Note: the PDK is modified. The flow below ran on ASAP7 with modified .lib files, in which the cells' delays, pin capacitances and power were randomly rescaled. The results are therefore not those of the original ASAP7. The other PDK files (.lef, .gds, wire RC) are unchanged.

**src/rtl/imem_loader.sv**
```systemverilog
// imem_loader: boot-time program loader. Assembles big-endian 32-bit words
// from a byte stream and writes them into IMem through its write port. The
// datapath is held in reset until the requested word count has been written.
module imem_loader #(
  parameter int DATA_WIDTH  = 32,
  parameter int ADDR_WIDTH  = 16,
  parameter int DEPTH_WORDS = 256
) (
  input  logic                  clk,
  input  logic                  reset,
  input  logic                  load_start,
  input  logic [ADDR_WIDTH-1:0] load_count,
  input  logic                  in_valid,
  input  logic [7:0]            in_data,
  output logic                  in_ready,
  output logic                  imem_we,
  output logic [ADDR_WIDTH-1:0] imem_addr,
  output logic [DATA_WIDTH-1:0] imem_wdata,
  output logic                  cpu_hold,
  output logic                  done,
  output logic                  error
);

  localparam logic [ADDR_WIDTH-1:0] DEPTH_L = ADDR_WIDTH'(DEPTH_WORDS);

  typedef enum logic [1:0] {
    S_IDLE  = 2'd0,
    S_RECV  = 2'd1,
    S_WRITE = 2'd2,
    S_DONE  = 2'd3
  } state_t;

  state_t                state_q, state_d;
  logic [1:0]            byte_cnt_q, byte_cnt_d;
  logic [DATA_WIDTH-1:0] word_q, word_d;
  logic [ADDR_WIDTH-1:0] idx_q, idx_d;
  logic [ADDR_WIDTH-1:0] count_q, count_d;
  logic [ADDR_WIDTH-1:0] addr_q, addr_d;
  logic [DATA_WIDTH-1:0] wdata_q, wdata_d;
  logic                  error_q, error_d;

  // Register all state; reset clears everything including the write-port
  // address/data so they are never X.
  always_ff @(posedge clk or negedge reset) begin
    if (!reset) begin
      state_q    <= S_IDLE;
      byte_cnt_q <= '0;
      word_q     <= '0;
      idx_q      <= '0;
      count_q    <= '0;
      addr_q     <= '0;
      wdata_q    <= '0;
      error_q    <= 1'b0;
    end else begin
      state_q    <= state_d;
      byte_cnt_q <= byte_cnt_d;
      word_q     <= word_d;
      idx_q      <= idx_d;
      count_q    <= count_d;
      addr_q     <= addr_d;
      wdata_q    <= wdata_d;
      error_q    <= error_d;
    end
  end

  // Next-state logic: load decision in IDLE/DONE, byte assembly in RECV,
  // word index advance in WRITE. Write address/data are captured on the
  // fourth byte so they are stable during WRITE and hold afterwards.
  always_comb begin
    state_d    = state_q;
    byte_cnt_d = byte_cnt_q;
    word_d     = word_q;
    idx_d      = idx_q;
    count_d    = count_q;
    addr_d     = addr_q;
    wdata_d    = wdata_q;
    error_d    = error_q;
    unique case (state_q)
      S_IDLE, S_DONE: begin
        if (load_start) begin
          if (load_count == '0) begin
            state_d = S_DONE;
          end else if (load_count > DEPTH_L) begin
            error_d = 1'b1;
            state_d = S_IDLE;
          end else begin
            idx_d      = '0;
            byte_cnt_d = '0;
            count_d    = load_count;
            error_d    = 1'b0;
            state_d    = S_RECV;
          end
        end
      end
      S_RECV: begin
        if (in_valid) begin
          word_d = {word_q[DATA_WIDTH-9:0], in_data};
          if (byte_cnt_q == 2'd3) begin
            byte_cnt_d = '0;
            addr_d     = {idx_q[ADDR_WIDTH-3:0], 2'b00};
            wdata_d    = {word_q[DATA_WIDTH-9:0], in_data};
            state_d    = S_WRITE;
          end else begin
            byte_cnt_d = byte_cnt_q + 2'd1;
          end
        end
      end
      S_WRITE: begin
        idx_d = idx_q + ADDR_WIDTH'(1);
        if (idx_d == count_q) state_d = S_DONE;
        else                  state_d = S_RECV;
      end
      default: state_d = S_IDLE;
    endcase
  end

  // Control outputs decoded from the state register only.
  always_comb begin
    in_ready = (state_q == S_RECV);
    imem_we  = (state_q == S_WRITE);
    done     = (state_q == S_DONE);
    cpu_hold = (state_q != S_DONE);
  end

  assign imem_addr  = addr_q;
  assign imem_wdata = wdata_q;
  assign error      = error_q;

endmodule

```
**config.mk**
```make
export PLATFORM = asap7
export DESIGN_NAME = imem_loader
export DESIGN_NICKNAME = d
export VERILOG_FILES = /design/src/rtl/imem_loader.sv
export SDC_FILE = /design/constraint.sdc
export NUM_CORES = 1
export LEC_CHECK = 0
export ABC_CLOCK_PERIOD_IN_PS = 760
export BUFFER_PORTS_ARGS = -buffer_cell BUFx2_ASAP7_75t_R
export CAP_MARGIN = 20
export CELL_PAD_IN_SITES_DETAIL_PLACEMENT = 0
export CELL_PAD_IN_SITES_GLOBAL_PLACEMENT = 1
export CORE_MARGIN = 1
export CORE_UTILIZATION = 45
export CORNER = WC
export DETAILED_ROUTE_END_ITERATION = 16
export PLACE_DENSITY_LB_ADDON = 0.15
export SYNTH_ARGS = -nofsm -noshare
export SYNTH_HDL_FRONTEND = slang
export SYNTH_SLANG_ARGS = --single-unit
export WC_NLDM_LIB_FILES = /design/modified/asap7sc7p5t_AO_RVT_SS_nldm_211120.lib /design/modified/asap7sc7p5t_INVBUF_RVT_SS_nldm_220122.lib /design/modified/asap7sc7p5t_OA_RVT_SS_nldm_211120.lib /design/modified/asap7sc7p5t_SIMPLE_RVT_SS_nldm_211120.lib /design/modified/asap7sc7p5t_SEQ_RVT_SS_nldm_220123.lib
```
**constraint.sdc**
```tcl
# times in ps, capacitances in fF
create_clock -name clk -period 760 [get_ports clk]
set_input_delay 38 -clock clk [delete_from_list [all_inputs] [get_ports clk]]
set_output_delay 38 -clock clk [all_outputs]
set_load 2 [all_outputs]
```
**asap7_excerpts/config.mk**
```make
# From asap7/config.mk (excerpt)
# The design's config.mk overrides what is set with ?=.
export DONT_USE_CELLS          = *x1p*_ASAP7* *xp*_ASAP7*
export DONT_USE_CELLS          += SDF* ICG*
export MIN_ROUTING_LAYER       ?= M2
export MIN_CLK_ROUTING_LAYER   ?= M4
export MAX_ROUTING_LAYER       ?= M7
```
**asap7_excerpts/tech.lef**
```lef
# From asap7/lef/asap7_tech_1x_201209.lef (excerpt)
LAYER M1
  TYPE ROUTING ;
  DIRECTION VERTICAL ;
  PITCH 0.036 ;
  WIDTH 0.018 ;
END M1
LAYER M2
  TYPE ROUTING ;
  DIRECTION HORIZONTAL ;
  WIDTH 0.018 ;
  PITCH 0.045 0.036 ;
END M2
LAYER M3
  TYPE ROUTING ;
  DIRECTION VERTICAL ;
  PITCH 0.036 ;
  WIDTH 0.018 ;
END M3
LAYER M4
  TYPE ROUTING ;
  DIRECTION HORIZONTAL ;
  PITCH 0.048 ;
  WIDTH 0.024 ;
END M4
LAYER M5
  TYPE ROUTING ;
  DIRECTION VERTICAL ;
  PITCH 0.048 ;
  WIDTH 0.024 ;
END M5
LAYER M6
  TYPE ROUTING ;
  DIRECTION HORIZONTAL ;
  PITCH 0.064 ;
  WIDTH 0.032 ;
END M6
LAYER M7
  TYPE ROUTING ;
  DIRECTION VERTICAL ;
  PITCH 0.064 ;
  WIDTH 0.032 ;
  TYPE ROUTING ;
  DIRECTION VERTICAL ;
END M7
# From asap7/lef/asap7sc7p5t_28_R_1x_220121a.lef (excerpt)
SITE asap7sc7p5t
  CLASS CORE ;
  SIZE 0.054 BY 0.270 ;
END asap7sc7p5t
```
**asap7_excerpts/setRC.tcl**
```tcl
# From asap7/setRC.tcl (excerpt)
# Resistance in kohm and capacitance in fF, per um of wire. Final timing uses extracted values instead.
set_layer_rc -layer M2 -resistance 4.62311E-02 -capacitance 1.84542E-01
set_layer_rc -layer M3 -resistance 3.63251E-02 -capacitance 1.53955E-01
set_layer_rc -layer M4 -resistance 2.03083E-02 -capacitance 1.89434E-01
set_layer_rc -layer M5 -resistance 1.93005E-02 -capacitance 1.71593E-01
set_layer_rc -layer M6 -resistance 1.18619E-02 -capacitance 1.76146E-01
set_layer_rc -layer M7 -resistance 1.25311E-02 -capacitance 1.47030E-01
set_wire_rc -signal -resistance 3.23151E-02 -capacitance 1.73323E-01
set_wire_rc -clock -resistance 5.13971E-02 -capacitance 1.44549E-01
```
**asap7_excerpts/modified/cells.lib**
```liberty
/* modified .lib: these are not the original PDK's values */
/* An excerpt, not the whole library; the values are the modified ones that the flow read. It holds,
   for a selection of cell families, the type with the most instances after synthesis (run 1). Some
   cells of the worst setup path after layout (run 1) are included. Some of that path's arcs have
   their delay table, with only the index points near the path's slews and loads. Of an arc's
   conditions, only those that set its delay on the path are kept. The other tables are samples, cut
   to their first index points. All files have the units and conditions of the first. Everything
   else is left out. */
/* /design/modified/asap7sc7p5t_AO_RVT_SS_nldm_211120.lib (modified) */
library (asap7sc7p5t_AO_RVT_SS_nldm_211120) {
  delay_model : table_lookup;
  capacitive_load_unit (1,ff);
  leakage_power_unit : "1pW";
  time_unit : "1ps";
  voltage_unit : "1V";
  nom_voltage : 0.63;
  lu_table_template (delay_template_7x7_x1) {
    variable_1 : input_net_transition;
    variable_2 : total_output_net_capacitance;
  }
  cell (AO21x1_ASAP7_75t_R) {
    area : 0.08748;
    leakage_power () {
      value : 718.006;
    }
    pin (Y) {
      direction : output;
      function : "(A1 * A2) + (B)";
    }
    pin (A1) {
      direction : input;
      capacitance : 0.504216;
    }
    pin (A2) {
      direction : input;
      capacitance : 0.517687;
    }
    pin (B) {
      direction : input;
      capacitance : 0.518558;
    }
  }
  cell (AOI22x1_ASAP7_75t_R) {
    area : 0.1458;
    pin (Y) {
      direction : output;
      function : "(!A1 * !B1) + (!A1 * !B2) + (!A2 * !B1) + (!A2 * !B2)";
      timing () {
        related_pin : "B2";
        timing_sense : negative_unate;
        timing_type : combinational;
        when : "(!A1 * A2 * B1)";
        cell_rise (delay_template_7x7_x1) {
          index_1 ("20, 40");
          index_2 ("0.72, 1.44, 2.88");
          values ( \
            "13.3103, 16.2713, 22.0578", \
            "15.9563, 19.2312, 25.1013" \
          );
        }
      }
    }
    pin (A1) {
      direction : input;
      capacitance : 0.967903;
    }
    pin (A2) {
      direction : input;
      capacitance : 1.09965;
    }
    pin (B1) {
      direction : input;
      capacitance : 0.883105;
    }
    pin (B2) {
      direction : input;
      capacitance : 1.01758;
    }
  }
}
/* /design/modified/asap7sc7p5t_INVBUF_RVT_SS_nldm_220122.lib (modified) */
library (asap7sc7p5t_INVBUF_RVT_SS_nldm_211120) {
  lu_table_template (delay_template_7x7_x1) {
    variable_1 : input_net_transition;
    variable_2 : total_output_net_capacitance;
  }
  cell (BUFx2_ASAP7_75t_R) {
    area : 0.0729;
    leakage_power () {
      value : 1565.3;
    }
    pin (Y) {
      direction : output;
      function : "A";
      timing () {
        related_pin : "A";
        timing_sense : positive_unate;
        timing_type : combinational;
        cell_rise (delay_template_7x7_x1) {
          index_1 ("5, 10, 20");
          index_2 ("1.44, 2.88");
          values ( \
            "17.085, 20.7934", \
            "18.4129, 22.1379", \
            "20.9279, 24.6193" \
          );
        }
      }
    }
    pin (A) {
      direction : input;
      capacitance : 0.59767;
    }
  }
  cell (INVx1_ASAP7_75t_R) {
    area : 0.04374;
    leakage_power () {
      value : 403.08;
    }
    pin (Y) {
      direction : output;
      function : "!A";
      timing () {
        related_pin : "A";
        timing_sense : negative_unate;
        timing_type : combinational;
        cell_rise (delay_template_7x7_x1) {
          index_1 ("5, 10");
          index_2 ("0.72, 1.44, 2.88");
          values ( \
            "9.83667, 14.4771, 23.6399", \
            "11.5884, 16.2608, 25.4342" \
          );
        }
      }
    }
    pin (A) {
      direction : input;
      capacitance : 0.648218;
    }
  }
}
/* /design/modified/asap7sc7p5t_OA_RVT_SS_nldm_211120.lib (modified) */
library (asap7sc7p5t_OA_RVT_SS_nldm_211120) {
  lu_table_template (delay_template_7x7_x1) {
    variable_1 : input_net_transition;
    variable_2 : total_output_net_capacitance;
  }
  power_lut_template (power_template_7x7_x1) {
    variable_1 : input_transition_time;
    variable_2 : total_output_net_capacitance;
  }
  cell (OA21x2_ASAP7_75t_R) {
    area : 0.10206;
    leakage_power () {
      value : 1697.06;
    }
    pin (Y) {
      direction : output;
      function : "(A1 * B) + (A2 * B)";
      timing () {
        related_pin : "A1";
        timing_sense : positive_unate;
        timing_type : combinational;
        cell_rise (delay_template_7x7_x1) {
          index_1 ("5, 10, 20");
          index_2 ("1.44, 2.88, 5.76");
          values ( \
            "30.4993, 36.3595, 46.5879", \
            "32.0457, 37.914, 48.1457", \
            "35.5325, 41.3728, 51.6123" \
          );
        }
      }
      internal_power () {
        related_pin : "B";
        when : "(!A1 * A2)";
        rise_power (power_template_7x7_x1) {
          index_1 ("5, 10");
          index_2 ("1.44, 2.88");
          values ( \
            "0.112876, 0.117835", \
            "0.111297, 0.116081" \
          );
        }
      }
    }
    pin (A1) {
      direction : input;
      capacitance : 0.528395;
    }
    pin (A2) {
      direction : input;
      capacitance : 0.559212;
    }
    pin (B) {
      direction : input;
      capacitance : 0.547556;
    }
  }
}
/* /design/modified/asap7sc7p5t_SIMPLE_RVT_SS_nldm_211120.lib (modified) */
library (asap7sc7p5t_SIMPLE_RVT_SS_nldm_211120) {
  lu_table_template (delay_template_7x7_x1) {
    variable_1 : input_net_transition;
    variable_2 : total_output_net_capacitance;
  }
  power_lut_template (power_template_7x7_x1) {
    variable_1 : input_transition_time;
    variable_2 : total_output_net_capacitance;
  }
  cell (AND2x2_ASAP7_75t_R) {
    area : 0.08748;
    leakage_power () {
      value : 1332.49;
    }
    pin (Y) {
      direction : output;
      function : "(A * B)";
      timing () {
        related_pin : "A";
        timing_sense : positive_unate;
        timing_type : combinational;
        cell_rise (delay_template_7x7_x1) {
          index_1 ("5, 10");
          index_2 ("1.44, 2.88");
          values ( \
            "17.5656, 21.0877", \
            "18.4508, 21.9711" \
          );
        }
      }
    }
    pin (A) {
      direction : input;
      capacitance : 0.51462;
    }
    pin (B) {
      direction : input;
      capacitance : 0.563946;
    }
  }
  cell (MAJx2_ASAP7_75t_R) {
    area : 0.13122;
    leakage_power () {
      value : 1883.45;
    }
    pin (Y) {
      direction : output;
      function : "(A * B) + (A * C) + (B * C)";
      timing () {
        related_pin : "A";
        timing_sense : positive_unate;
        timing_type : combinational;
        cell_rise (delay_template_7x7_x1) {
          index_1 ("5, 10");
          index_2 ("1.44, 2.88");
          values ( \
            "36.7836, 43.6154", \
            "38.5531, 45.3659" \
          );
        }
      }
    }
    pin (A) {
      direction : input;
      capacitance : 0.578115;
    }
    pin (B) {
      direction : input;
      capacitance : 1.08808;
    }
    pin (C) {
      direction : input;
      capacitance : 0.917926;
    }
  }
  cell (NAND2x1_ASAP7_75t_R) {
    area : 0.08748;
    leakage_power () {
      value : 581.343;
    }
    pin (Y) {
      direction : output;
      function : "(!A) + (!B)";
      timing () {
        related_pin : "A";
        timing_sense : negative_unate;
        timing_type : combinational;
        cell_rise (delay_template_7x7_x1) {
          index_1 ("5, 10");
          index_2 ("0.72, 1.44");
          values ( \
            "16.1529, 21.2748", \
            "17.9272, 23.0931" \
          );
        }
      }
      internal_power () {
        related_pin : "B";
        rise_power (power_template_7x7_x1) {
          index_1 ("5, 10, 20");
          index_2 ("0.72, 1.44, 2.88");
          values ( \
            "0.151737, 0.156483, 0.159936", \
            "0.145505, 0.151448, 0.155564", \
            "0.140666, 0.143872, 0.149872" \
          );
        }
      }
    }
    pin (A) {
      direction : input;
      capacitance : 0.804662;
    }
    pin (B) {
      direction : input;
      capacitance : 0.804266;
    }
  }
  cell (NOR2x1_ASAP7_75t_R) {
    area : 0.08748;
    leakage_power () {
      value : 1298.43;
    }
    pin (Y) {
      direction : output;
      function : "(!A * !B)";
      timing () {
        related_pin : "A";
        timing_sense : negative_unate;
        timing_type : combinational;
        cell_rise (delay_template_7x7_x1) {
          index_1 ("5, 10, 20");
          index_2 ("0.72, 1.44");
          values ( \
            "11.5741, 15.4337", \
            "12.9287, 16.817", \
            "15.2738, 19.1911" \
          );
        }
      }
    }
    pin (A) {
      direction : input;
      capacitance : 0.799174;
    }
    pin (B) {
      direction : input;
      capacitance : 0.812306;
    }
  }
  cell (OR3x1_ASAP7_75t_R) {
    area : 0.08748;
    leakage_power () {
      value : 516.748;
    }
    pin (Y) {
      direction : output;
      function : "(A) + (B) + (C)";
    }
    pin (A) {
      direction : input;
      capacitance : 0.505245;
    }
    pin (B) {
      direction : input;
      capacitance : 0.470031;
    }
    pin (C) {
      direction : input;
      capacitance : 0.47051;
    }
  }
  cell (OR4x1_ASAP7_75t_R) {
    area : 0.10206;
    pin (Y) {
      direction : output;
      function : "(A) + (B) + (C) + (D)";
      timing () {
        related_pin : "C";
        timing_sense : positive_unate;
        timing_type : combinational;
        cell_fall (delay_template_7x7_x1) {
          index_1 ("10, 20");
          index_2 ("0.72, 1.44, 2.88");
          values ( \
            "46.602, 51.7796, 60.0577", \
            "48.1345, 53.3062, 61.587" \
          );
        }
      }
    }
    pin (A) {
      direction : input;
      capacitance : 0.509669;
    }
    pin (B) {
      direction : input;
      capacitance : 0.46909;
    }
    pin (C) {
      direction : input;
      capacitance : 0.465385;
    }
    pin (D) {
      direction : input;
      capacitance : 0.48295;
    }
  }
  cell (TIEHIx1_ASAP7_75t_R) {
    area : 0.04374;
    leakage_power () {
      value : 0.54169;
    }
    pin (H) {
      direction : output;
      function : "1";
    }
  }
  cell (XNOR2x2_ASAP7_75t_R) {
    area : 0.16038;
    leakage_power () {
      value : 2492.77;
    }
    pin (Y) {
      direction : output;
      function : "(A * B) + (!A * !B)";
      timing () {
        related_pin : "B";
        timing_sense : negative_unate;
        timing_type : combinational;
        when : "!A";
        cell_fall (delay_template_7x7_x1) {
          index_1 ("10, 20, 40, 80");
          index_2 ("1.44, 2.88, 5.76");
          values ( \
            "60.3423, 66.737, 77.032", \
            "63.7847, 70.1664, 80.4768", \
            "69.9566, 76.3488, 86.6493", \
            "78.766, 85.1213, 95.4197" \
          );
        }
      }
    }
    pin (A) {
      direction : input;
      capacitance : 1.12774;
    }
    pin (B) {
      direction : input;
      capacitance : 1.07349;
    }
  }
}
/* /design/modified/asap7sc7p5t_SEQ_RVT_SS_nldm_220123.lib (modified) */
library (asap7sc7p5t_SEQ_RVT_SS_nldm_220123) {
  lu_table_template (delay_template_7x7) {
    variable_1 : input_net_transition;
    variable_2 : total_output_net_capacitance;
  }
  power_lut_template (passive_power_template_7x1) {
    variable_1 : input_transition_time;
  }
  cell (DFFASRHQNx1_ASAP7_75t_R) {
    area : 0.37908;
    leakage_power () {
      value : 2642.9;
    }
    pin (QN) {
      direction : output;
      function : "IQN";
      timing () {
        related_pin : "CLK";
        timing_sense : non_unate;
        timing_type : rising_edge;
        cell_fall (delay_template_7x7) {
          index_1 ("20, 40");
          index_2 ("5.76, 11.52");
          values ( \
            "137.777, 172.42", \
            "145.091, 179.771" \
          );
        }
      }
    }
    pin (CLK) {
      direction : input;
      capacitance : 0.494739;
      internal_power () {
        when : "(!D * !RESETN * !SETN * !QN)";
        rise_power (passive_power_template_7x1) {
          index_1 ("5, 10, 20");
          values ( \
            "0.157078, 0.155915, 0.154072" \
          );
        }
      }
    }
    pin (D) {
      direction : input;
      capacitance : 0.601705;
    }
    pin (RESETN) {
      direction : input;
      capacitance : 0.802588;
    }
    pin (SETN) {
      direction : input;
      capacitance : 1.17011;
    }
    ff (IQN,IQNN) {
      clear : "!SETN";
      clocked_on : "CLK";
      next_state : "!D";
      preset : "!RESETN";
    }
  }
}
```
Results with the modified .lib:
; ---- The excerpt's cells in the synthesized netlist (run 1)
[synth_cell_usage]
columns = cell_type, count, total_area_um2
row1 = DFFASRHQNx1, 107, 40.562
row2 = INVx1, 63, 2.756
row3 = OA21x2, 51, 5.205
row4 = NAND2x1, 48, 4.199
row5 = AO21x1, 41, 3.587
row6 = AND2x2, 27, 2.362
row7 = NOR2x1, 27, 2.362
row8 = BUFx2, 27, 1.968
row9 = OR3x1, 16, 1.400
row10 = XNOR2x2, 14, 2.245
row11 = OR4x1, 6, 0.612
row12 = MAJx2, 2, 0.262
row13 = AOI22x1, 1, 0.146
row14 = TIEHIx1, 1, 0.044
row15 = types not in the excerpt (19), 74, 8.908
row16 = total, 505, 76.618

; ---- Worst setup path after layout (run 1), arc by arc
; Loads are pin plus wire capacitance. Wire resistance can move a delay away from a plain table lookup.
[layout_path_start]
path_kind = register to register
launch_clock_arrival_ps = 68.8
[layout_arcs]
columns = cell_type, arc, edge_in_out, wire_delay_in_ps, in_slew_ps, fanout, load_cap_fF, cell_delay_ps
row1 = DFFASRHQNx1, CLK -> QN, rise -> fall, 0.0, 35.1, 10, 7.84, 155.6
row2 = OR5x1, B -> Y, fall -> fall, 0.5, 116.7, 12, 7.90, 107.2
row3 = OR3x1, A -> Y, fall -> fall, 1.4, 85.1, 1, 1.23, 51.8
row4 = XNOR2x2, B -> Y, fall -> rise, 0.1, 21.1, 2, 1.92, 55.6
row5 = XNOR2x2, B -> Y, rise -> fall, 0.3, 26.6, 1, 0.55, 61.8
row6 = OR3x1, A -> Y, fall -> fall, 0.0, 17.1, 1, 0.56, 33.9
row7 = OR4x1, C -> Y, fall -> fall, 0.0, 13.8, 1, 1.43, 52.2
row8 = AOI22x1, B2 -> Y, fall -> rise, 0.2, 24.6, 1, 0.70, 13.8
[layout_capture]
arrival_time_ps = 603.4
required_time_ps = 798.9
setup_slack_ps = 195.5

Results with the modified .lib:
==> results.md, run 1 <==
- Outcome: finished clean
- Largest family of logic cells by synthesized area: compound AO/OA/AOI/OAI gates
- P per Cell Area: between 5000 and 6000 nW/um^2
- Hold slack: 3.74 ps
- TritonCTS Buffers: 9
- Clk root buf: BUFx4
- # setup viols final: 0
- Initial core utilization: 0.454
- Die height: 15.0 um
- Clock power frac: 0.158
- PortBufs: 78
- Hold path startpoint: load_start
- Ys Warns: 1
- Fmax: about 1.8 GHz
- Tcrit/Tclk final: 0.743
- CP arrival: 603 ps
- RSZ-0062 raised after global routing: false
- Setup tns final: 0 ps
- H-tree levels: 3
- Yosys cell types: 33
- Fraction of layout cells with a size suffix above 1: 0.346
- Avg Inst Size Synth: around 0.15 sq um
- Post-CTS Setup Inserts: 0
- CTS Buffer Depth: 2
- Tot GR Track Use: 0.0759
- CTS tree: done
- Crit path max fanout: 12
- Sw frac: 0.409
- Crit end category: flip-flop
- Crit path max-delay family: simple AND/OR/NAND/NOR gates
- CP required: 799 ps
- Slew @ Worst Pin: 237 ps
- Core area: around 170 sq um
- DIE WIDTH: 15.0 um
- XOR/XNOR Fraction of Synth Area: 0.0504
- Remaining global-route overflow: 0
- Post-synthesis simple-gate area fraction: 0.171
- Ant diodes: 0
- # resized after CTS: 0
- Vias: 4,952
- DP HPWL: 952 um
- Reg power frac: 0.383
- Critical path, cell by cell: OR5x1 > OR3x1 > XNOR2x2 > XNOR2x2 > OR3x1 > OR4x1 > AOI22x1
- Io pins: 81
- Yosys reg bits: 107
- Util after Layout: 0.548
- Detailed Route Iter0 Violations: between 200 and 250
- Critical Path Start Type: flip-flop
- Max-cap violations: 0
- Critical path buffer and inverter count: 0
- Dominant synthesized flop cell: DFFASRHQNx1
- Gate Count Post-Synth: 505
- Max IR drop VDD: 0.00131 V
- Worst setup path start: idx_q[1]$_DFFE_PN0P_
- Slew HR: 0.260
- Row cnt: 48
- # fillers: ~930
- Nets: 739
- Vias in the first global route: 4,594
- Worst r2r src: idx_q[1]$_DFFE_PN0P_
- Final slew viol count: 0
- Crit path largest cell delay: 156 ps
- Skew final: 6.38 ps
- Crit path time final: 564 ps
- Comb pwr share: 0.458
- Critical Path Slowest Stage Cell: DFFASRHQNx1
- Seq/Total Area, Yosys: 0.529
- Pint: ~0.28 mW
- CTS sink count: 107
- Asr flop ratio synth: 1.00
- Detailed Route WL: around 1300 um
- Antenna-violating nets left: 0
- Detailed Routing Iterations Pass 1: 4
- Mapped Area: 76.6 sq um
- Final Hold Fails: 0
- Net Sw Power: between 0.15 and 0.2 mW
- Largest net degree at the start of global routing: 75
- Area share of fa/ha/maj cells after synthesis: 0.00343
- First-pass GRT wire length: 2250 um
- DR WL/cell: approximately 1.6 um
- Area Growth Syn to Fin: 20.6%
- Die area: 226 sq um
- Placer's final routability congestion estimate: 0.552
- Clk pin slew, worst setup/hold paths: ~35 ps
- Residual DRC: 0
- Post-DR vias/cell: around 6
- Clock Latency Late Sink: 70 ps
- Post-synthesis compound-gate area fraction: 0.178
- CP Class: reg2reg
- Hold WC Path Type: in2reg
- Static Leak: 572 nW
==> through the flow <==
step / worst slack [ps] / cells / instance area, sq um / power, mW
after global placement: 210 / 761 / 87.9 / 0.399
after global routing: 185 / 812 / 92.4 / 0.498
final: 196 / 812 / 92.4 / 0.475
after CTS: 199 / 811 / 92.3 / 0.480
after floorplan: 249 / 612 / 81.3 / 0.349
after detailed placement: 204 / 761 / 87.9 / 0.402
==> path summary, 6_finish.rpt <==
path / endpoint / slack [ps] / cells after the start
min in group asynchronous: imem_wdata[23]$_DFFE_PN0P_ / 5 / 2
hold reg to reg: word_q[22]$_DFFE_PN0P_ / 79 / 1
max in group asynchronous: byte_cnt_q[1]$_DFFE_PN0P_ / 571 / 3
setup reg to reg: state_q[1]$_DFFE_PN0P_ / 196 / 7
setup / recovery: state_q[1]$_DFFE_PN0P_ / 196 / 7
hold / removal: state_q[1]$_DFFE_PN0P_ / 4 / 4
==> synthesized netlist by cell type (6+ instances only) <==
library cell	number	area, sq um
AND2x2	27	2.36
AO21x1	41	3.59
AOI21x1	21	2.45
BUFx2	27	1.97
DFFASRHQNx1	107	40.6
INVx1	63	2.76
NAND2x1	48	4.20
NOR2x1	27	2.36
OA21x2	51	5.21
OAI21x1	10	1.17
OR3x1	16	1.40
OR4x1	6	0.612
XNOR2x2	14	2.25
XOR2x2	9	1.44
==> power by group through the flow <==
stage	Sequential, mW	Clock, mW	Combinational [mW]
CTS	0.183	0.0769	0.220
floorplan	0.175	0	0.174
global route	0.186	0.0808	0.231
finish	0.182	0.0753	0.218
global placement	0.184	0	0.215
detailed placement	0.185	0	0.217
==> sequential cells by signal, summed over array words and instances (netlist names) <==
signal and cells:
idx_q 16, word_q 24, imem_wdata 32, byte_cnt_q 2, imem_addr 14, error 1
count_q 16, state_q 2
==> cell usage in the layout, fill, tap and decap left out <==
cell          count
AND2x2           27
AND3x1            5
AND4x1            2
AND4x2            1
AO21x1           41
AO32x1            5
AOI21x1          21
AOI22x1           1
BUFx2           117
BUFx4            10
BUFx6f            1
BUFx8             2
CKINVDCx6p67      1
DFFASRHQNx1     107
INVx1            63
INVx3             2
INVx6             1
MAJx2             2
NAND2x1          48
NOR2x1           27
NOR3x1            1
OA211x2           1
OA21x2           51
OA31x2            1
OAI21x1          10
OAI22x1           1
OR2x2             5
OR3x1            16
OR4x1             6
OR4x2             2
OR5x1             4
OR5x2             1
TIEHIx1         107
TIELOx1           2
XNOR2x1           1
XNOR2x2          14
XOR2x2            9
==> what timing repair did <==
action / 4_1_cts / 5_1_grt
setup endpoints to repair: 0 / 0
hold buffers: 34 / 1
hold endpoints to repair: 67 / 1
==> layout make-up <==
type	instances	area, sq um	area share
well taps	96	2.80	0.0303
multi-input cells	303	30.9	0.334
tie cells	109	4.77	0.0516
repair buffers	118	8.70	0.0942
inverters	63	2.76	0.0298
clock inverters	4	0.612	0.00663
clock buffers	12	1.34	0.0145
flip-flops and latches	107	40.6	0.439
==> layer usage <==
layer / vias to the layer above / wire, um / share of wire / track usage
M1: 1931 / - / - / -
M2: 2754 / 611 / 0.46 / 0.198
M3: 219 / 587 / 0.44 / 0.131
M4: 48 / 100 / 0.075 / 0.0247
M5: 0 / 40 / 0.030 / 0.0241
M6: 0 / 0 / 0 / 0
M7: - / 0 / 0 / 0
==> cells by family (layout without fill, tap and decap cells) <==
kind of cell / count (synthesis) / count (layout)
flip-flops: 107 / 107
AND/OR/NAND/NOR: 145 / 145
XOR/XNOR: 24 / 24
AO/OA/AOI/OAI: 132 / 132
adder cells (fa/ha/maj): 2 / 2
other: 2 / 109
buffers and inverters: 93 / 197
==> tightest hold or removal path: stages <==
cell     delay (ps)
BUFx2            16
BUFx2            25
AOI21x1          12
AOI22x1           8
No activity file was read; power rests on OpenSTA's default activity.
==> inputs of run 2 (changes only) <==
--- a/config.mk
+++ b/config.mk
@@ -5,7 +5,8 @@
 export SDC_FILE = /design/constraint.sdc
 export NUM_CORES = 1
 export LEC_CHECK = 0
-export ABC_CLOCK_PERIOD_IN_PS = 760
+export ABC_AREA = 1
+export ABC_CLOCK_PERIOD_IN_PS = 575
 export BUFFER_PORTS_ARGS = -buffer_cell BUFx2_ASAP7_75t_R
 export CAP_MARGIN = 20
 export CELL_PAD_IN_SITES_DETAIL_PLACEMENT = 0
==> constraint.sdc (replaced) <==
# times in ps, capacitances in fF
create_clock -name clk -period 575 [get_ports clk]
set_input_delay 28.75 -clock clk [delete_from_list [all_inputs] [get_ports clk]]
set_output_delay 28.75 -clock clk [all_outputs]
set_load 2 [all_outputs]
Results with the modified .lib:
==> results.md, run 2 <==
- Outcome: finished clean
- M4 routed WL: 98 um (-2.0%)
- Register area: 40.6 sq um (unchanged)
- Area Growth Syn to Fin: 21.0%
- Die area: 244 sq um (+7.6%)
- Most frequent cells in the layout: INVx1 (128), BUFx2 (126), DFFASRHQNx1 (107), TIEHIx1 (107), NOR2x1 (105)
- Multi-input logic area: 34.9 sq um (+13%)
- # fillers: 998 (+7.2%)
- Worst setup path start: state_q[0]$_DFFE_PN0P_
- Antenna-violating nets left: 0 (unchanged)
- Critical Path Start Type: flip-flop
- Nets: 874 (+18%)
- Dominant synthesized flop cell: DFFASRHQNx1
- Die height: 15.6 um (+3.7%)
- CTS tree: done
- P per Cell Area: 7610 nW/um^2 (+48%)
- Skew final: 7.31 ps (+0.937 ps)
- Crit end category: output port
- Ys Warns: 1 (unchanged)
- Detailed Route Iter0 Violations: 124 (-44%)
- Clk pin slew, worst setup/hold paths: 39 ps (+4 ps)
- Clock Latency Late Sink: 72 ps (+2 ps)
- Core area: 183 sq um (+8.5%)
- Avg Inst Size Synth: 0.134 sq um (-12%)
- Final slew viol count: 0 (unchanged)
- Clock power frac: 0.133 (-0.025)
- Crit path time final: between 400 and 500 ps
- Util after Layout: 0.551 (+0.00334)
- Post-CTS Setup Inserts: 0 (unchanged)
- Critical path buffer and inverter count: 2 (+2)
- DR WL/cell: 1.65 um (about the same)
- Tot GR Track Use: 0.0808 (+0.00489)
- CP Class: reg2out
- Top cells by count, synth: INVx1 (128), DFFASRHQNx1 (107), NOR2x1 (105), AO21x1 (83), AOI21x1 (54)
- First-pass GRT wire length: 2580 um (+15%)
- CTS Buffer Depth: 2 (unchanged)
- Leading cell type in the layout, fill and taps excluded: INVx1
- Total routed wire length on the M2 layer: 623 um (+2.0%)
- Leading area contributor after synthesis: DFFASRHQNx1
- Reg power frac: 0.343 (-0.040)
- Sw frac: 0.458 (+0.0489)
- Clk root buf: BUFx4
- DIE WIDTH: 15.6 um (+3.7%)
- Mapped Area: 83.4 sq um (+8.8%)
- Slew HR: 0.207 (-0.0527)
- Vias in the first global route: 5,353 (+17%)
- Row cnt: 50 (+4.2%)
- CP arrival: 446 ps (-158 ps)
- Finished Cell Area: 101 sq um (+9.2%)
- Crit path largest cell delay: 148 ps (-8 ps)
- Hold WC Path Type: in2reg
- Tcrit/Tclk final: 0.825
- Vias: 5,681 (+15%)
- Routed wl M3: 790 um (+35%)
- Static Leak: 600 nW (+4.9%)
- DP HPWL: 1150 um (+21%)
- Placer's final routability congestion estimate: 0.548 (-0.83%)
- Slew @ Worst Pin: 254 ps (+16.9 ps)
- # resized after CTS: 0 (unchanged)
- CP required: 546 ps (-253 ps)
- Largest net degree at the start of global routing: 87 (+16%)
- Worst r2r src: state_q[1]$_DFFE_PN0P_
- Max-cap violations: 0 (unchanged)
- Fmax: 2.11 GHz
- Max IR drop VDD: 0.00206 V (+57%)
- Pint: 0.416 mW (+48%)
- Crit path max fanout: 10 (-2)
- Post-DR vias/cell: 5.97 (-2.0%)
- Gate Count Post-Synth: 621 (+23%)
- CTS sink count: 107 (unchanged)
- Net Sw Power: 0.351 mW (+81%)
- Critical path, cell by cell: NAND2x1 > INVx2 > BUFx2
- Comb pwr share: 0.524 (+0.066)
- Hold path startpoint: load_count[1]
- Setup tns final: 0 ps (unchanged)
- # setup viols final: 0 (unchanged)
- Most frequent cell after synthesis: INVx1
- Synth top area share: 0.487 (-0.0428)
- Detailed Routing Iterations Pass 1: 3 (-1)
- Critical Path Slowest Stage Cell: DFFASRHQNx1
- Initial core utilization: 0.456 (+0.00127)
- Crit path max-delay family: flip-flops
- Io pins: 81 (unchanged)
- Placed cell area: 95.4 sq um (+8.5%)
- H-tree levels: 3 (unchanged)
- Ant diodes: 0 (unchanged)
- Yosys cell types: 34 (+3.0%)
- Remaining global-route overflow: 0 (unchanged)
- Yosys reg bits: 107 (unchanged)
- PortBufs: 78 (unchanged)
- Residual DRC: 0 (unchanged)
- Final Power: 0.768 mW (+62%)
- Final Hold Fails: 0 (unchanged)
- Asr flop ratio synth: 1.00 (unchanged)
- TritonCTS Buffers: 9 (unchanged)
- Seq/Total Area, Yosys: 0.487 (-0.0428)
- Top cells by area, synth: DFFASRHQNx1 (49%), NOR2x1 (11%), AO21x1 (8.7%)
- Max reg flops: 32 (unchanged)
- Fraction of layout cells with a size suffix above 1: 0.221 (-0.125)
- Detailed Route WL: 1570 um (+17%)
- RSZ-0062 raised after global routing: false
==> run 2: worst paths after layout <==
kind                                              end  slack (ps)  depth (start not counted)
min in group asynchronous  imem_wdata[17]$_DFFE_PN0P_           9                          3
min                            count_q[1]$_DFFE_PN0P_           8                          5
max reg2reg                imem_wdata[25]$_DFFE_PN0P_         153                          6
max                                           imem_we         101                          3
min reg2reg                imem_wdata[30]$_DFFE_PN0P_          78                          1
max in group asynchronous      word_q[20]$_DFFE_PN0P_         404                          4
==> run 2: per-stage QoR <==
| stage | hold slack [ps] | instances | setup WS (ps) |
|---|---|---|---|
| global route | 4.21 | 951 | 74.2 |
| detailed placement | 46.9 | 889 | 165 |
| global placement | 46.6 | 889 | 169 |
| CTS | 0.0381 | 946 | 95.3 |
| floorplan | -1.19 | 728 | 196 |
| finish | 8.06 | 951 | 101 |
==> run 2: metal layers <==
layer  GRT usage  vias to the layer above  share of wire
M7             0                        -              0
M6             0                        0              0
M3         0.167                      227           0.50
M1             -                     2265              -
M5        0.0254                        0          0.035
M4        0.0184                       55          0.063
M2         0.185                     3134           0.40
==> run 2: tightest hold or removal path, stage by stage <==
cell    delay, ps
BUFx2          16
BUFx2          19
BUFx2          18
AND3x1         14
AO21x1         16
==> run 2: kinds of logic after synthesis <==
logic type,Yosys count,synth area share
XOR/XNOR,1,0.00210
flip-flops,107,0.487
AO/OA/AOI/OAI,151,0.187
other,2,0.00105
AND/OR/NAND/NOR,203,0.229
buffers and inverters,157,0.0941
==> run 2: final cells by class <==
cell class                 instances  share of cell area
timing repair buffer             128              0.0937
clock inverter                     5             0.00954
clock buffer                      11              0.0119
sequential                       107               0.402
multi-input combinational        355               0.346
tap                              100              0.0289
tie                              109              0.0473
inverter                         136              0.0610
==> run 2: power groups by stage <==
| stage | logic (mW) | clock network [mW] | registers (mW) |
|---|---|---|---|
| after detailed placement | 0.397 | 0 | 0.267 |
| after CTS | 0.405 | 0.104 | 0.264 |
| after floorplan | 0.327 | 0 | 0.256 |
| after global placement | 0.393 | 0 | 0.266 |
| after global routing | 0.427 | 0.109 | 0.269 |
| final | 0.402 | 0.102 | 0.264 |
==> run 2: repair_timing <==
item,CTS,global route
hold buffers,41,5
setup endpoints to repair,0,0
endpoints found under the hold margin,107,16
==> inputs of run 3 (changes only) <==
--- a/config.mk
+++ b/config.mk
@@ -6,7 +6,7 @@
 export NUM_CORES = 1
 export LEC_CHECK = 0
 export ABC_AREA = 1
-export ABC_CLOCK_PERIOD_IN_PS = 575
+export ABC_CLOCK_PERIOD_IN_PS = 470
 export BUFFER_PORTS_ARGS = -buffer_cell BUFx2_ASAP7_75t_R
 export CAP_MARGIN = 20
 export CELL_PAD_IN_SITES_DETAIL_PLACEMENT = 0
==> constraint.sdc (replaced) <==
# times in ps, capacitances in fF
create_clock -name clk -period 470 [get_ports clk]
set_input_delay 23.5 -clock clk [delete_from_list [all_inputs] [get_ports clk]]
set_output_delay 23.5 -clock clk [all_outputs]
set_load 2 [all_outputs]
Results with the modified .lib:
==> results.md, run 3 (synthesis gave the netlist of run 2 again) <==
- Vias: 5,761 (+1.4%)
- Nets: 879 (+0.57%)
- Crit path max-delay family: flip-flops
- Multi-input logic area: 34.9 sq um (+0.17%)
- Crit path time final: 409 ps
- Antenna-violating nets left: 0 (unchanged)
- Most frequent cells in the layout: BUFx2 (130), INVx1 (128), DFFASRHQNx1 (107), TIEHIx1 (107), NOR2x1 (105)
- Fraction of layout cells with a size suffix above 1: 0.227 (+0.00572)
- Clk pin slew, worst setup/hold paths: 37 ps (-2 ps)
- Critical Path Slowest Stage Cell: DFFASRHQNx1
- Crit path max fanout: 18 (+8)
- Slew @ Worst Pin: 212 ps (-41.4 ps)
- Register area: 40.6 sq um (unchanged)
- DIE WIDTH: 15.6 um (unchanged)
- Largest net degree at the start of global routing: 68 (-22%)
- Top cell by count, worst path: AND2x2
- Detailed Routing Iterations Pass 1: 3 (unchanged)
- Hold slack: 1.01 ps (-7.06 ps)
- Clk root buf: BUFx4
- TritonCTS Buffers: 9 (unchanged)
- Final slew viol count: 0 (unchanged)
- Post-Place Setup Slack: 69.5 ps (-95.9 ps)
- Crit path largest cell delay: 129 ps (-19 ps)
- Final worst setup slack: 61.5 ps (-39.1 ps)
- Row cnt: 50 (unchanged)
- Static Leak: 609 nW (+1.5%)
- Max IR drop VDD: 0.00267 V (+30%)
- Final Hold Fails: 0 (unchanged)
- Max-cap violations: 0 (unchanged)
- Post-DR vias/cell: 6.03 (+0.88%)
- PortBufs: 78 (unchanged)
- Critical path, cell by cell: XOR2x1 > INVx2 > AND2x2 > AOI21x1 > AND2x2 > AO21x1
- Initial core utilization: 0.456 (unchanged)
- CTS sink count: 107 (unchanged)
- DP HPWL: 1170 um (+1.6%)
- Remaining global-route overflow: 0 (unchanged)
- Fmax: approximately 2.4 GHz
- CP Class: reg2reg
- Tcrit/Tclk final: 0.869
- Util after Layout: 0.554 (+0.00311)
- Max reg flops: 32 (unchanged)
- Hold WC Path Type: in2async
- CP arrival: 448 ps (+2 ps)
- Skew final: 5.60 ps (-1.71 ps)
- Core area: 183 sq um (unchanged)
- Die area: 244 sq um (unchanged)
- Setup tns final: 0 ps (unchanged)
- # setup viols final: 0 (unchanged)
- Placer's final routability congestion estimate: 0.573 (+4.6%)
- CTS Buffer Depth: 2 (unchanged)
- Slew HR: 0.337 (+0.129)
- Io pins: 81 (unchanged)
- Outcome: finished clean
- Clock Latency Late Sink: 70 ps (-2 ps)
- Detailed Route WL: 1580 um (+0.83%)
- Placed cell area: 95.7 sq um (+0.37%)
- Finished Cell Area: 101 sq um (+0.56%)
- Tot GR Track Use: 0.0819 (+0.00109)
- CP required: 509 ps (-37 ps)
- Placed Cells: 893 (+0.45%)
- Leading cell type in the layout, fill and taps excluded: BUFx2
- Residual DRC: 0 (unchanged)
- P per Cell Area: 9390 nW/um^2 (+23%)
- Critical path buffer and inverter count: 1 (-1)
- Ant diodes: 0 (unchanged)
- First-pass GRT wire length: 2600 um (+0.89%)
- DR WL/cell: 1.65 um (+0.30%)
- Detailed Route Iter0 Violations: 118 (-4.8%)
- RSZ-0062 raised after global routing: false
- Final Power: 0.952 mW (+24%)
- Vias in the first global route: 5,475 (+2.3%)
- # fillers: 1,014 (+1.6%)
- Die height: 15.6 um (unchanged)
- Area Growth Syn to Fin: 21.7%
- CTS tree: done
- Crit end category: flip-flop
- Critical Path Start Type: flip-flop
- Finished Layout Cells: 956 (+0.53%)
- H-tree levels: 3 (unchanged)
## run 3: cell count changes in the layout (fill, tap and decap cells not counted)
cell | previous run | this run
INVx4 | 3 | 0
NAND2x1 | 13 | 12
CKINVDCx5p33 | 0 | 1
NAND2x2 | 1 | 2
BUFx6f | 1 | 2
INVx5 | 0 | 1
BUFx10 | 1 | 2
BUFx2 | 126 | 130
BUFx3 | 1 | 0
INVx3 | 0 | 2
CKINVDCx6p67 | 2 | 1
## run 3: repair_timing
item	CTS	global route
endpoints found under the hold margin	105	0
hold buffers	47	0
setup buffers	0	0
resized for setup	0	1
setup endpoints to repair	0	1
## run 3: final timing paths
| kind | start | end | slack [ps] | cells after the start |
|---|---|---|---|---|
| setup / recovery | state_q[1]$_DFFE_PN0P_ | byte_cnt_q[1]$_DFFE_PN0P_ | 61 | 6 |
| hold / removal | reset | imem_wdata[16]$_DFFE_PN0P_ | 1 | 3 |
| setup reg to reg | state_q[1]$_DFFE_PN0P_ | byte_cnt_q[1]$_DFFE_PN0P_ | 61 | 6 |
| hold reg to reg | word_q[16]$_DFFE_PN0P_ | imem_wdata[24]$_DFFE_PN0P_ | 78 | 1 |
| max in group asynchronous | reset | imem_addr[14]$_DFFE_PN0P_ | 346 | 4 |
| min in group clk | in_valid | word_q[21]$_DFFE_PN0P_ | 4 | 4 |
## run 3: final cells by class
type / instances / area share
well taps: 100 / 0.0287
repair buffers: 133 / 0.0973
tie cells: 109 / 0.0470
clock buffers: 11 / 0.0131
inverters: 136 / 0.0607
multi-input cells: 355 / 0.344
clock inverters: 5 / 0.00906
flip-flops and latches: 107 / 0.400
## run 3: power by group
| part | switching [mW] | internal, mW | total (mW) |
|---|---|---|---|
| logic | 0.277 | 0.226 | 0.504 |
| clock network | 0.0812 | 0.0471 | 0.128 |
| registers | 0.0744 | 0.245 | 0.320 |
## run 3: worst reg2reg max path, stage by stage, from the launching register on
cell and delay, ps:
DFFASRHQNx1 129, XOR2x1 63, INVx2 29, AND2x2 26, AOI21x1 74, AND2x2 40
AO21x1 18
## run 3: routing by layer
| layer | wire [um] | GRT usage | up-vias |
|---|---|---|---|
| M7 | 0 | 0 | - |
| M6 | 0 | 0 | 0 |
| M5 | 46 | 0.0249 | 0 |
| M4 | 109 | 0.0179 | 49 |
| M3 | 816 | 0.172 | 251 |
| M2 | 609 | 0.185 | 3186 |
| M1 | - | - | 2275 |
